`config.mk`:
```
export PLATFORM = asap7
export DESIGN_NAME = lfsr_prng_stream
export DESIGN_NICKNAME = d
export VERILOG_FILES = /design/src/rtl/lfsr_pkg.sv /design/src/rtl/lfsr_advance.sv /design/src/rtl/lfsr_prng_stream.sv
export SDC_FILE = /design/constraint.sdc
export NUM_CORES = 1
export LEC_CHECK = 0
export BUFFER_PORTS_ARGS = -buffer_cell BUFx2_ASAP7_75t_R
export CORE_MARGIN = 0.5
export CORE_UTILIZATION = 51
export CORNER = BC
export DETAILED_ROUTE_END_ITERATION = 12
export MAX_ROUTING_LAYER = M5
export PLACE_DENSITY = 0.87
export SLEW_MARGIN = 20
export SYNTH_ARGS = -nofsm -noshare
export SYNTH_HDL_FRONTEND = slang
export SYNTH_HIERARCHICAL = 1
export SYNTH_MINIMUM_KEEP_SIZE = 0
export SYNTH_SLANG_ARGS = --single-unit
```
`constraint.sdc`:
```
# times in ps, capacitances in fF
create_clock -name clk -period 235 [get_ports clk]
set_input_delay 23.5 -clock clk [delete_from_list [all_inputs] [get_ports clk]]
set_output_delay 23.5 -clock clk [all_outputs]
set_load 5 [all_outputs]
```
`src/rtl/lfsr_pkg.sv`:
```
// Shared types, default tap masks and the single-step LFSR function for the
// lfsr_prng_stream block.
package lfsr_pkg;

    typedef enum logic {
        WARM = 1'b0,
        RUN  = 1'b1
    } lfsr_fsm_e;

    // Maximal-length Fibonacci tap masks for the common widths.
    localparam logic [7:0]  LFSR_TAPS_W8  = 8'hB8;
    localparam logic [15:0] LFSR_TAPS_W16 = 16'hB400;
    localparam logic [31:0] LFSR_TAPS_W32 = 32'h80200003;

    localparam int unsigned LFSR_MAX_WIDTH = 64;

    // One Fibonacci step on the low `width` bits; `mix` is folded into the
    // feedback bit so entropy injection can reuse the same step.
    function automatic logic [LFSR_MAX_WIDTH-1:0] lfsr_step(
        input logic [LFSR_MAX_WIDTH-1:0] state,
        input logic [LFSR_MAX_WIDTH-1:0] taps,
        input int unsigned               width,
        input logic                      mix = 1'b0
    );
        logic [LFSR_MAX_WIDTH-1:0] mask;
        logic                      fb;
        mask = (64'd1 << width) - 64'd1;
        fb   = (^(state & taps & mask)) ^ mix;
        return ((state << 1) | {{(LFSR_MAX_WIDTH-1){1'b0}}, fb}) & mask;
    endfunction

endpackage

```
`src/rtl/lfsr_advance.sv`:
```
// Combinational multi-step advance: OUT_BITS chained LFSR steps in one cycle.
// With LFSR_MIX_EN defined, ^mix_in is XORed into every step's feedback.
module lfsr_advance
    import lfsr_pkg::*;
#(
    parameter int              WIDTH    = 16,
    parameter logic [WIDTH-1:0] TAPS    = 16'hB400,
    parameter int              OUT_BITS = 4
) (
    input  logic [WIDTH-1:0] state_i,
`ifdef LFSR_MIX_EN
    input  logic [WIDTH-1:0] mix_in,
`endif
    output logic [WIDTH-1:0] next_o,
    output logic             zero_o
);

    logic             mix_bit;
    logic [WIDTH-1:0] chain [OUT_BITS+1];

`ifdef LFSR_MIX_EN
    assign mix_bit = ^mix_in;
`else
    assign mix_bit = 1'b0;
`endif

    assign chain[0] = state_i;

    for (genvar gi = 0; gi < OUT_BITS; gi++) begin : g_step
        assign chain[gi+1] = WIDTH'(lfsr_step(LFSR_MAX_WIDTH'(chain[gi]),
                                              LFSR_MAX_WIDTH'(TAPS),
                                              WIDTH, mix_bit));
    end

    assign next_o = chain[OUT_BITS];
    // Only the end of the advance is architecturally visible, so that is
    // where the all-zero lockup is judged.
    assign zero_o = ~|chain[OUT_BITS];

endmodule

```
`src/rtl/lfsr_prng_stream.sv`:
```
// Fibonacci LFSR PRNG with seed handshake, warm-up phase and valid/ready
// output stream. Optional entropy input mix_in is enabled by LFSR_MIX_EN.
module lfsr_prng_stream
    import lfsr_pkg::*;
#(
    parameter int               WIDTH    = 16,
    parameter logic [WIDTH-1:0] TAPS     = 16'hB400,
    parameter int               OUT_BITS = 4,
    parameter logic [WIDTH-1:0] INIT     = WIDTH'(1),
    parameter int               WARMUP   = 8
) (
    input  logic                clk,
    input  logic                rst,
    input  logic                seed_valid,
    output logic                seed_ready,
    input  logic [WIDTH-1:0]    seed,
    output logic                out_valid,
    input  logic                out_ready,
    output logic [OUT_BITS-1:0] out_data,
    output logic                busy,
    output logic                lockup_err
`ifdef LFSR_MIX_EN
    ,
    input  logic [WIDTH-1:0]    mix_in
`endif
);

    localparam int CW = (WARMUP > 0) ? $clog2(WARMUP + 1) : 1;
    localparam logic [CW-1:0] WARM_LAST = (WARMUP > 0) ? CW'(WARMUP - 1) : '0;

    lfsr_fsm_e        fsm_q, fsm_d;
    logic [WIDTH-1:0] state_q, state_d;
    logic [CW-1:0]    cnt_q, cnt_d;
    logic             lockup_q, lockup_d;

    logic [WIDTH-1:0] adv_next;
    logic             adv_zero;
    logic             seed_hs;
    logic             out_hs;

    lfsr_advance #(
        .WIDTH    (WIDTH),
        .TAPS     (TAPS),
        .OUT_BITS (OUT_BITS)
    ) u_advance (
        .state_i (state_q),
`ifdef LFSR_MIX_EN
        .mix_in  (mix_in),
`endif
        .next_o  (adv_next),
        .zero_o  (adv_zero)
    );

    assign seed_hs = (fsm_q == RUN) && seed_valid;
    assign out_hs  = (fsm_q == RUN) && out_ready;

    always_ff @(posedge clk or posedge rst) begin
        if (rst) begin
            fsm_q    <= WARM;
            state_q  <= INIT;
            cnt_q    <= '0;
            lockup_q <= 1'b0;
        end else begin
            fsm_q    <= fsm_d;
            state_q  <= state_d;
            cnt_q    <= cnt_d;
            lockup_q <= lockup_d;
        end
    end

    always_comb begin
        fsm_d    = fsm_q;
        state_d  = state_q;
        cnt_d    = cnt_q;
        lockup_d = lockup_q;
        case (fsm_q)
            WARM: begin
                if (WARMUP == 0) begin
                    fsm_d = RUN;
                end else begin
                    state_d = adv_zero ? INIT : adv_next;
                    if (adv_zero) begin
                        lockup_d = 1'b1;
                    end
                    cnt_d = cnt_q + CW'(1);
                    if (cnt_q == WARM_LAST) begin
                        fsm_d = RUN;
                    end
                end
            end
            RUN: begin
                // A seed wins over a simultaneous output beat: the beat is
                // still consumed but its advance is dropped.
                if (seed_hs) begin
                    cnt_d = '0;
                    // With no warm-up the seeded value is valid on the very
                    // next cycle, so WARM is skipped.
                    fsm_d = (WARMUP == 0) ? RUN : WARM;
                    if (seed == '0) begin
                        state_d  = INIT;
                        lockup_d = 1'b1;
                    end else begin
                        state_d = seed;
                    end
                end else if (out_hs) begin
                    state_d = adv_zero ? INIT : adv_next;
                    if (adv_zero) begin
                        lockup_d = 1'b1;
                    end
                end
            end
            default: begin
                fsm_d = WARM;
            end
        endcase
    end

    always_comb begin
        out_valid  = (fsm_q == RUN);
        seed_ready = (fsm_q == RUN);
        busy       = (fsm_q == WARM);
        out_data   = state_q[OUT_BITS-1:0];
        lockup_err = lockup_q;
    end

endmodule

```
# [Word level (Yosys, flattened, before mapping)]
# Cells that the tools add are included.
[word_totals] reg_bits=22 in_bits=20 wordCells=38
[classes] addsub=1 n_eq_ne=4 mux=15 bitwise=5 n_reduce_logical=9
[ops] cell="64-bit parity" n=4
[ops] cell="16-bit two-way mux" n=4
[ops] cell="16-bit by 1-bit OR with 16-bit output" n=4
[ops] cell="16-bit case mux with 2 select lines" n=1
[ops] cell="16-bit zero test" n=1
[ops] cell="16-bit OR reduction" n=1
[ops] cell="4-bit case mux with 2 select lines" n=1
[ops] cell="1-bit two-way mux" n=6
[ops] cell="4-bit by 1-bit adder with 4-bit output (second input constant)" n=1
[ops] cell="4-bit by 3-bit == test with 1-bit output (second input constant)" n=1
[ops] cell="4-bit two-way mux" n=1
[ops] cell="1-bit case mux with 2 select lines" n=2
[ops] cell="3-bit by 1-bit != test with 1-bit output (second input constant)" n=1
[ops] cell="3-bit by 2-bit != test with 1-bit output (second input constant)" n=1
[ops] cell="1-bit logical AND" n=2
[ops] cell="2-bit by 1-bit != test with 1-bit output (second input constant)" n=1
[ops] cell="2-bit AND reduction" n=1
[ops] cell="1-bit inverter" n=1

# [Depth between registers and ports, before layout]
# Gate-level depths: netlist of run 1.
[depth] depth_word=13 mapped_depth=10

# [By module]
# The synthesis of run 1 kept the hierarchy.
[modules_own_cells] module="lfsr_prng_stream" n_inst=1 cells_each=149 area_each_um2=18.925 seq_area_each_um2=8.340
[modules_own_cells] module="lfsr_advance" n_inst=1 cells_each=28 area_each_um2=3.178 seq_area_each_um2=0.000

# [Worst setup path before layout of run 1]
# OpenSTA, ideal clock, no wires.
[synth_timing] path_type="reg-to-reg" from="reg state_q[3]" to="reg state_q[15]" arrival_ps=239.4 t_required_ps=229.6 slack_ps=-9.8 path_stages_with_launch=11 path_buffers=1 cell_sequence="DFFASRHQNx1 > INVx1 > OR4x1 > OR5x1 > OR5x1 > NOR2x1 > INVx2 > BUFx3 > OA211x2 > AO21x1 > AO21x1"
[synth_between] elab_chain_len=9
[synth_lines] item="start: declaration" line="lfsr_prng_stream.sv:32" text="logic [WIDTH-1:0] state_q, state_d;"
[synth_lines] item="start signal: assignment" line="lfsr_prng_stream.sv:65" text="state_q <= state_d;"
[synth_lines] item="16-bit by 1-bit OR with 16-bit output * (4 in a row)" line="lfsr_pkg.sv:29" text="return ((state << 1) | {{(LFSR_MAX_WIDTH-1){1'b0}}, fb}) & mask;"
[synth_lines] item="16-bit OR reduction *" line="lfsr_advance.sv:38" text="assign zero_o = ~|chain[OUT_BITS];"
[synth_lines] item="16-bit two-way mux *" line="lfsr_prng_stream.sv:81, lfsr_prng_stream.sv:106"
[synth_lines] item="16-bit two-way mux" line="lfsr_prng_stream.sv:105" text="end else if (out_hs) begin"
[synth_lines] item="16-bit two-way mux" line="lfsr_prng_stream.sv:94" text="if (seed_hs) begin"
[synth_lines] item="16-bit case mux with 2 select lines *" line="lfsr_prng_stream.sv:76" text="case (fsm_q)"
# Every way passes the cells marked *; elsewhere a longest branch is shown, timed or not. The select of a mux whose other input is x is not followed.
# A chain may end at the register's enable or synchronous reset.

# [Worst setup path after layout of run 1]
[layout_timing] from="reg state_q[11]" to="reg state_q[10]"
[layout_between] elab_chain_len=10 word_cells_on_any_way=11
[layout_lines] item="16-bit by 1-bit OR with 16-bit output *" line="lfsr_pkg.sv:29"
[layout_lines] item="64-bit parity *" line="lfsr_pkg.sv:28" text="fb = (^(state & taps & mask)) ^ mix;"
[layout_lines] item="16-bit by 1-bit OR with 16-bit output * (3 in a row)" line="lfsr_pkg.sv:29"
[layout_lines] item="via adv_next[2]" line="lfsr_prng_stream.sv:36" text="logic [WIDTH-1:0] adv_next;"
[layout_lines] item="16-bit OR reduction *" line="lfsr_advance.sv:38"
[layout_lines] item="16-bit two-way mux *" line="lfsr_prng_stream.sv:81, lfsr_prng_stream.sv:106"
[layout_lines] item="16-bit two-way mux" line="lfsr_prng_stream.sv:105"
[layout_lines] item="16-bit two-way mux" line="lfsr_prng_stream.sv:94"
[layout_lines] item="16-bit case mux with 2 select lines *" line="lfsr_prng_stream.sv:76"
# The timed path passes the listed nets; every way through them passes the cells marked *. The select of a mux whose other input is x is not followed.

==> results.toml, run 1 <==
[placement]
dpl-instance-area_um2 = 26.0
hpwl_um = 313
io_buffers = 27
place_congestion = 0.525
dpl_worst_slack_ps = -10.6
place_inst = 264

[timing]
fmax_mhz = 4110
clock_skew_ps = 3.75
fin_crit_sh_pct = 103
setup_violations = 15
relSlewSlack_pct = 56.8
rsz0062_at_grt = "true"
whs_ps = 6.27
setup_slack_ps = -8.02
worst_pin_slew_ps = 138
hold_viol_final = 0
slew_viol_final = 0
tns_ps = -81.2
period_minus_slack_ps = 243

[floorplan]
chipWidth_um = 7.58
die_h_um = 7.58
core_area_um2 = 42.3
start_util_pct = 52.2
placementRows = 24
dieArea_um2 = 57.5
ios = 28

[logic_synthesis]
yosys_warnings = 33
synthArstFlopShare_pct = 100
yosysUniqueCellTypes = 24
synthCells = 177
synthFlopType = "DFFASRHQNx1"
syn_avg_cell_area_um2 = 0.125
synth_seq_cells = 22
netlist_area_um2 = 22.1
yosysSeqAreaShare_pct = 37.7

[run]
max_cap_viol_count = 0

[finish]
final_common_cell = "AO21x1"
diodes = 0
fin_area_um2 = 26.8
layout-area-overhead-vs-synth_pct = 21.2
fin_nets = 246
fin_cells = 273
mostFrequentLayoutCells = "AO21x1, BUFx2, DFFASRHQNx1, TIEHIx1, BUFx3"
drive_gt1_share_pct = 41.3
utilization_pct = 63.3

[pwr]
seq_power_share_pct = 24.8
finalPower_mw = 1.28
ir_drop_mv = 9.56
p_leak_nw = 13.2
p_switching_uw = 458
cellPowerDensity_nw_per_um2 = 47900
p_int_uw = 824
pwr-share-clk_pct = 6.2
swShare_pct = 35.7
p_comb_share_pct = 69.0

[setup_path]
endpoint_kind = "register"
worstSetupPathType = "register to register"
startpoint_type = "register"
crit_arrival_ps = 275
critPathRequiredTime_ps = 267
critical_path_peak_fanout = 8

[global_routing]
grt_usage_pct = 12.6
grt.overflow.total = 0
grt_max_degree = 24
grt_pass1_wl_um = 701
grt_pass1_vias = 1626

[clocking]
h-tree-depth = 1
cts_tree = "built"
cts-root-buf = "BUFx2"
clock_latency_ps = 35
cts_max_path_buffers = 2
cts_made_buffers = 3
cts_hold_buf = 0
cts_sinks = 22
clk_pin_slew_ps = 28

[worst_hold_path]
holdCritPathClass = "primary input to register"

[status]
violations = "setup timing"
outcome = "complete, but fails checks"

[drt]
drt_iter0_drc = 58
vias_per_cell = 6.07
wl_um = 419
dr.pass1.iters = 4
drc = 0
wire_per_inst_um = 1.53
detail-route-antenna-nets = 0
vias = 1658
per-layer routing:
layer | track usage [%] | routed length (um) | vias up
M5 | 3.51 | 17 | 0
M2 | 22.3 | 148 | 870
M4 | 1.60 | 36 | 22
M1 | - | - | 650
M7 | - | 0 | -
M3 | 19.8 | 216 | 116
M6 | - | 0 | 0
flip-flops by register name, indices dropped and copies added, names as in the netlist:
name	flops
state_q	16
cnt_q	4
lockup_err	1
out_valid	1
Yosys cell counts, types with 3 or more instances:
cell | number | area (um2)
AO21x1 | 35 | 3.06
BUFx2 | 21 | 1.53
BUFx3 | 4 | 0.350
DFFASRHQNx1 | 22 | 8.34
INVx1 | 23 | 1.01
NOR2x1 | 18 | 1.57
OA211x2 | 16 | 1.87
OR3x1 | 3 | 0.262
OR4x1 | 5 | 0.510
OR5x1 | 4 | 0.467
XNOR2x2 | 7 | 1.12
XOR2x2 | 3 | 0.481
cell type report:
class	instances	area [um2]
tie cells	22	0.962
repair buffers	47	3.72
inverters	26	1.27
multi-input cells	103	10.6
fillers	249	15.6
well taps	48	1.40
clock buffers	4	0.394
flip-flops and latches	22	8.34
repair inverters	1	0.0583
final timing paths:
path	from	endpoint	slack (ps)	cells after the start
min reg2reg	lockup_err	lockup_err	48	2
max in group asynchronous	rst	state_q[0]	163	2
min	seed[0]	state_q[0]	6	2
min in group asynchronous	rst	state_q[14]	14	2
max reg2reg	state_q[11]	state_q[10]	-8	9
max	state_q[11]	state_q[10]	-8	9
worst max-delay path: stages, from the launching register on:
cell         delay [ps]
DFFASRHQNx1          49
INVx2                12
XOR2x2               26
XNOR2x2              25
OR5x1                32
NOR2x1               19
INVx2                14
OA211x2              30
AO21x1               16
AO21x1               15
power by group through the flow:
stage | registers, mW | clock network [mW] | logic (mW)
finish | 0.318 | 0.0794 | 0.885
global route | 0.323 | 0.0837 | 0.916
CTS | 0.319 | 0.0803 | 0.875
detailed placement | 0.321 | 0 | 0.859
global placement | 0.320 | 0 | 0.850
floorplan | 0.328 | 0 | 0.752
cell families after synthesis:
logic type,after synthesis,synth area share [%]
flip-flops,22,37.7
AO/OA/AOI/OAI,55,24.3
other,1,0.198
buffers and inverters,51,13.9
AND/OR/NAND/NOR,37,15.8
XOR/XNOR,11,8.05
what timing repair did:
| item | in CTS | in global routing |
|---|---|---|
| resized for setup | 3 | 0 |
| gates cloned | 1 | 0 |
| setup endpoints to repair | 15 | 15 |
| setup buffers | 2 | 2 |
| endpoints found under the hold margin | 0 | 0 |
| pin swaps | 10 | 3 |
Power figures use the tool's default switching activity.
==> inputs of run 2 (changes only) <==
Settings changed: CORE_UTILIZATION 51 to 50, PLACE_DENSITY 0.87 to 0.86, SLEW_MARGIN 20 to default.
==> run 2 against run 1 <==
The flow still finishes with violations (setup timing). Clock skew shrank 0.80 ps. Wire length fell by 0.95%. Final area decreased by 0.76%. Via count rose by 1.4%. Global-route usage is 0.48 points lower. Sequential share of layout area grew 0.24 points. Die area up 1.7%. Total power shrank 2.2%. First-iteration DRC count fell by 60%. Combinational power fell by 0.8%. Clock power down 26%. Maximum frequency up 0.71%. Critical path type unchanged. Critical endpoint is now state_q[4]. Largest cell class unchanged. Highest routed layer unchanged.
==> results.toml, run 2 (synthesis gave the netlist of run 1 again) <==
[status]
outcome = "complete, but fails checks"
violations = "setup timing"

[drt]
drt_iter0_drc = 23
drc = 0
wl_m3_um = 219
dr.pass1.iters = 2
drt-m2-wl_um = 149
vias_per_cell = 6.21
wl_m4_um = 29
vias = 1682
wl_um = 415
detail-route-antenna-nets = 0
wire_per_inst_um = 1.53

[clocking]
h-tree-depth = 1
clk_pin_slew_ps = 27
cts_max_path_buffers = 2
clock_latency_ps = 35
cts_tree = "built"
cts-root-buf = "BUFx2"
cts_sinks = 22
cts_made_buffers = 3

[finish]
largest_reg_flops = 16
drive_gt1_share_pct = 40.8
layout-area-overhead-vs-synth_pct = 20.3
top_register = "state_q"
mostFrequentLayoutCells = "AO21x1, BUFx2, DFFASRHQNx1, TIEHIx1"
reg_top3 = "state_q x16, cnt_q x4"
fin_cells = 271
final_common_cell = "AO21x1"
diodes = 0
fin_nets = 245
utilization_pct = 62.3

[timing]
hold_viol_final = 0
worst_pin_slew_ps = 140
rsz0062_at_grt = "true"
setup_slack_ps = -6.30
tns_ps = -40.5
fin_crit_sh_pct = 103
fmax_mhz = 4140
relSlewSlack_pct = 56.3
setup_violations = 15
slew_viol_final = 0
period_minus_slack_ps = 241
clock_skew_ps = 2.95

[global_routing]
grt.overflow.total = 0
grt_usage_pct = 12.1
grt_max_degree = 24
grt_pass1_wl_um = 677
grt_pass1_vias = 1570

[floorplan]
ios = 28
chipWidth_um = 7.65
placementRows = 24
dieArea_um2 = 58.5
die_h_um = 7.65
start_util_pct = 51.8
core_area_um2 = 42.7

[placement]
dpl_worst_slack_ps = -10.5
place_inst = 264
io_buffers = 27
place_congestion = 0.541
hpwl_um = 314

[setup_path]
critPathRequiredTime_ps = 267
r2r-end = "state_q[4]"
r2r_slack_ps = -6
r2r-start = "state_q[8]"
ff2ff_path_depth = 9
endpoint_kind = "register"
critical_path_peak_fanout = 8
crit_arrival_ps = 274
startpoint_type = "register"
worstSetupPathType = "register to register"
startpoint = "state_q[8]"

[pwr]
cellPowerDensity_nw_per_um2 = 47200
ir_drop_mv = 8.06
p_leak_nw = 13.0

[run]
max_cap_viol_count = 0

[worst_hold_path]
hold_path_end = "state_q[0]"
min_path_cells = 2
holdCritPathClass = "primary input to register"
hp-start = "seed[0]"
[run 2: metrics by stage]
step	hold WS [ps]	cell area [um2]	total power, mW
2_1_floorplan	34.0	23.1	1.08
3_3_place_gp	47.1	26.0	1.17
3_5_place_dp	47.2	26.0	1.18
4_1_cts	6.59	26.4	1.24
5_1_grt	4.38	26.6	1.29
6_report	6.91	26.6	1.25
[run 2: timing repair]
| item | 4_1_cts | 5_1_grt |
|---|---|---|
| resized for setup | 3 | 0 |
| endpoints found under the hold margin | 0 | 0 |
| hold buffers | 0 | 0 |
| cloned | 1 | 0 |
| pin swaps | 11 | 4 |
| setup endpoints to repair | 15 | 15 |
| setup buffers | 1 | 2 |
[run 2: layout make-up]
type | count | area [um2]
multi-input combinational | 103 | 10.6
clock buffer | 3 | 0.219
inverter | 26 | 1.27
sequential | 22 | 8.34
fill | 242 | 16.1
timing repair inverter | 1 | 0.0583
tap | 48 | 1.40
timing repair buffer | 46 | 3.69
tie | 22 | 0.962
[run 2: report_power, final]
part	switching, mW	internal (mW)
Sequential	0.0568	0.261
Combinational	0.352	0.526
Clock	0.0410	0.0176
[run 2: worst max-delay path by stage]
stage                        to  slack [ps]  cells after the start
global placement    state_q[11]          -8                      9
floorplan           state_q[14]          -7                     10
global route         state_q[4]         -11                      9
detailed placement  state_q[11]         -11                      9
CTS                  state_q[4]          -6                      9
finish               state_q[4]          -6                      9
[run 2: worst max-delay path, stage by stage, from the launching register on]
cell	delay [ps]
DFFASRHQNx1	49
INVx2	10
OR4x1	26
OR5x1	25
OR5x1	35
NOR2x1	17
INVx2	13
OA211x2	30
AO21x1	16
AO21x1	15
[run 2: layer usage]
layer,up-vias,track usage [%],part of all wire [%]
M1,647,-,-
M2,912,20.3,36
M3,101,19.8,53
M4,22,1.73,7.0
M5,0,3.40,4.1
M6,0,-,0
M7,-,-,0
==> inputs of run 3 (changes only) <==
--- a/config.mk
+++ b/config.mk
@@ -13,3 +13,3 @@
 export MAX_ROUTING_LAYER = M5
-export PLACE_DENSITY = 0.86
+export PLACE_DENSITY = 0.83
 export SYNTH_ARGS = -nofsm -noshare
==> constraint.sdc (replaced) <==
# times in ps, capacitances in fF
create_clock -name clk -period 260 [get_ports clk]
set_input_delay 52 -clock clk [delete_from_list [all_inputs] [get_ports clk]]
set_output_delay 52 -clock clk [all_outputs]
set_load 5 [all_outputs]
==> run 3 against run 2 <==
The run now ends clean. Setup slack better by 14 ps. Flip-flop and latch count did not move. Combinational power down 20%. Largest cell class unchanged. Final cell count fell by 5.5%. Critical path depth unchanged. Wire length down 0.96%. Final area is 4.9% lower. Core utilization is 3.1 points lower. Via count fell by 5.6%. Clock power up 25%.
==> results.toml, run 3 (synthesis gave the netlist of run 1 again) <==
[floorplan]
chipWidth_um = 7.65
start_util_pct = 51.8
ios = 28
core_area_um2 = 42.7
dieArea_um2 = 58.5
die_h_um = 7.65
placementRows = 24

[placement]
io_buffers = 27
place_congestion = 0.557
hpwl_um = 321

[finish]
reg_top3 = "state_q x16, cnt_q x4"
mostFrequentLayoutCells = "AO21x1, BUFx2, INVx1"
largest_reg_flops = 16
layout-area-overhead-vs-synth_pct = 14.3
nFillCells = 227
diodes = 0
final_common_cell = "AO21x1"
fin_nets = 229
top_register = "state_q"
drive_gt1_share_pct = 34.1

[setup_path]
r2r-end = "state_q[5]"
ff2ff_path_depth = 9
crit_arrival_ps = 286
r2r_slack_ps = 7
startpoint_type = "register"
endpoint_kind = "register"
slowest_delay_ps = 50
r2r-start = "state_q[2]"
worstSetupPathType = "register to register"
critical_path_peak_fanout = 15
critPathRequiredTime_ps = 293
critPathSlowestCell = "DFFASRHQNx1"
crit_chain = "INVx1 > OR4x1 > OR5x1 > OR5x1 > NOR2x1 > INVx3 > OA211x2 > AO21x1 > AO21x1"

[drt]
detail-route-antenna-nets = 0
drt_iter0_drc = 53
wl_um = 411
dr.pass1.iters = 3
drc = 0
wire_per_inst_um = 1.61
vias = 1588
vias_per_cell = 6.20

[pwr]
ir_drop_mv = 6.51
p_leak_nw = 12.0
cellPowerDensity_nw_per_um2 = 42500
p_comb_share_pct = 65.6
pwr-share-clk_pct = 6.8
p_switching_uw = 394
seq_power_share_pct = 27.6
p_int_uw = 679
swShare_pct = 36.7

[timing]
tns_ps = 0
fmax_mhz = 3960
whs_ps = 24.6
fin_crit_sh_pct = 97.1
period_minus_slack_ps = 253
slew_viol_final = 0
relSlewSlack_pct = 79.4
hold_viol_final = 0
rsz0062_at_grt = "false"
clock_skew_ps = 3.19
worst_pin_slew_ps = 65.8
setup_violations = 0

[clocking]
cts_max_path_buffers = 2
post-cts-setup-buffer-count = 0
cts_sinks = 22
cts_made_buffers = 3
h-tree-depth = 1
ctsResizeCount = 0
cts-root-buf = "BUFx2"
clock_latency_ps = 36
cts_hold_buf = 0
cts_tree = "built"
clk_pin_slew_ps = 29

[status]
outcome = "finished clean"

[run]
max_cap_viol_count = 0

[worst_hold_path]
holdCritPathClass = "primary input to async pin"

[global_routing]
grt_pass1_vias = 1566
grt_pass1_wl_um = 681
grt.overflow.total = 0
grt_max_degree = 19
grt_usage_pct = 12.3
run 3: how the worst max path moves through the flow:
stage | start | slack (ps) | endpoint | cells after the start
after floorplan | state_q[3] | 15 | state_q[15] | 10
after global placement | state_q[3] | 13 | state_q[3] | 9
after detailed placement | state_q[11] | 11 | state_q[5] | 9
after CTS | state_q[3] | 7 | state_q[5] | 9
after global routing | state_q[3] | 2 | state_q[9] | 9
final | state_q[2] | 7 | state_q[5] | 9
run 3: area by class of cell:
cell class,instances,area (um2),share of cell area (%)
clock buffers,4,0.394,1.56
repair buffers,31,2.32,9.17
inverters,26,1.21,4.79
tie cells,22,0.962,3.81
multi-input cells,103,10.6,42.1
flip-flops and latches,22,8.34,33.0
well taps,48,1.40,5.54
run 3: routing by layer:
| layer | vias to the layer above | GRT usage (%) | wire [um] |
|---|---|---|---|
| M1 | 615 | - | - |
| M2 | 850 | 21.2 | 150 |
| M3 | 99 | 19.3 | 208 |
| M4 | 24 | 1.66 | 30 |
| M5 | 0 | 4.31 | 21 |
| M6 | 0 | - | 0 |
| M7 | - | - | 0 |
run 3: metrics by stage:
stage               util [%]  std cells  total power [mW]  setup slack [ps]  instance area (um2)
floorplan                  -        198             0.970              15.2                 23.0
global placement        58.2        252             0.992              13.0                 24.9
detailed placement      58.2        252              1.00              10.8                 24.9
CTS                     59.2        256              1.07              7.12                 25.3
global route            59.2        256              1.11              1.99                 25.3
finish                  59.2        256              1.07              7.48                 25.3
run 3: power by group through the flow:
stage | combinational, mW | clock [mW] | sequential, mW
final | 0.704 | 0.0733 | 0.296
after global routing | 0.727 | 0.0785 | 0.300
after CTS | 0.702 | 0.0748 | 0.296
after detailed placement | 0.700 | 0 | 0.301
after global placement | 0.695 | 0 | 0.298
after floorplan | 0.676 | 0 | 0.294
run 3: worst max-delay path, delay by kind of cell (launching register included):
family / cells / cell delay [ps]
and+or+nand+nor: 4 / 107
AOI/OAI and AO/OA: 3 / 64
DFF: 1 / 50
buffers and inverters: 2 / 27
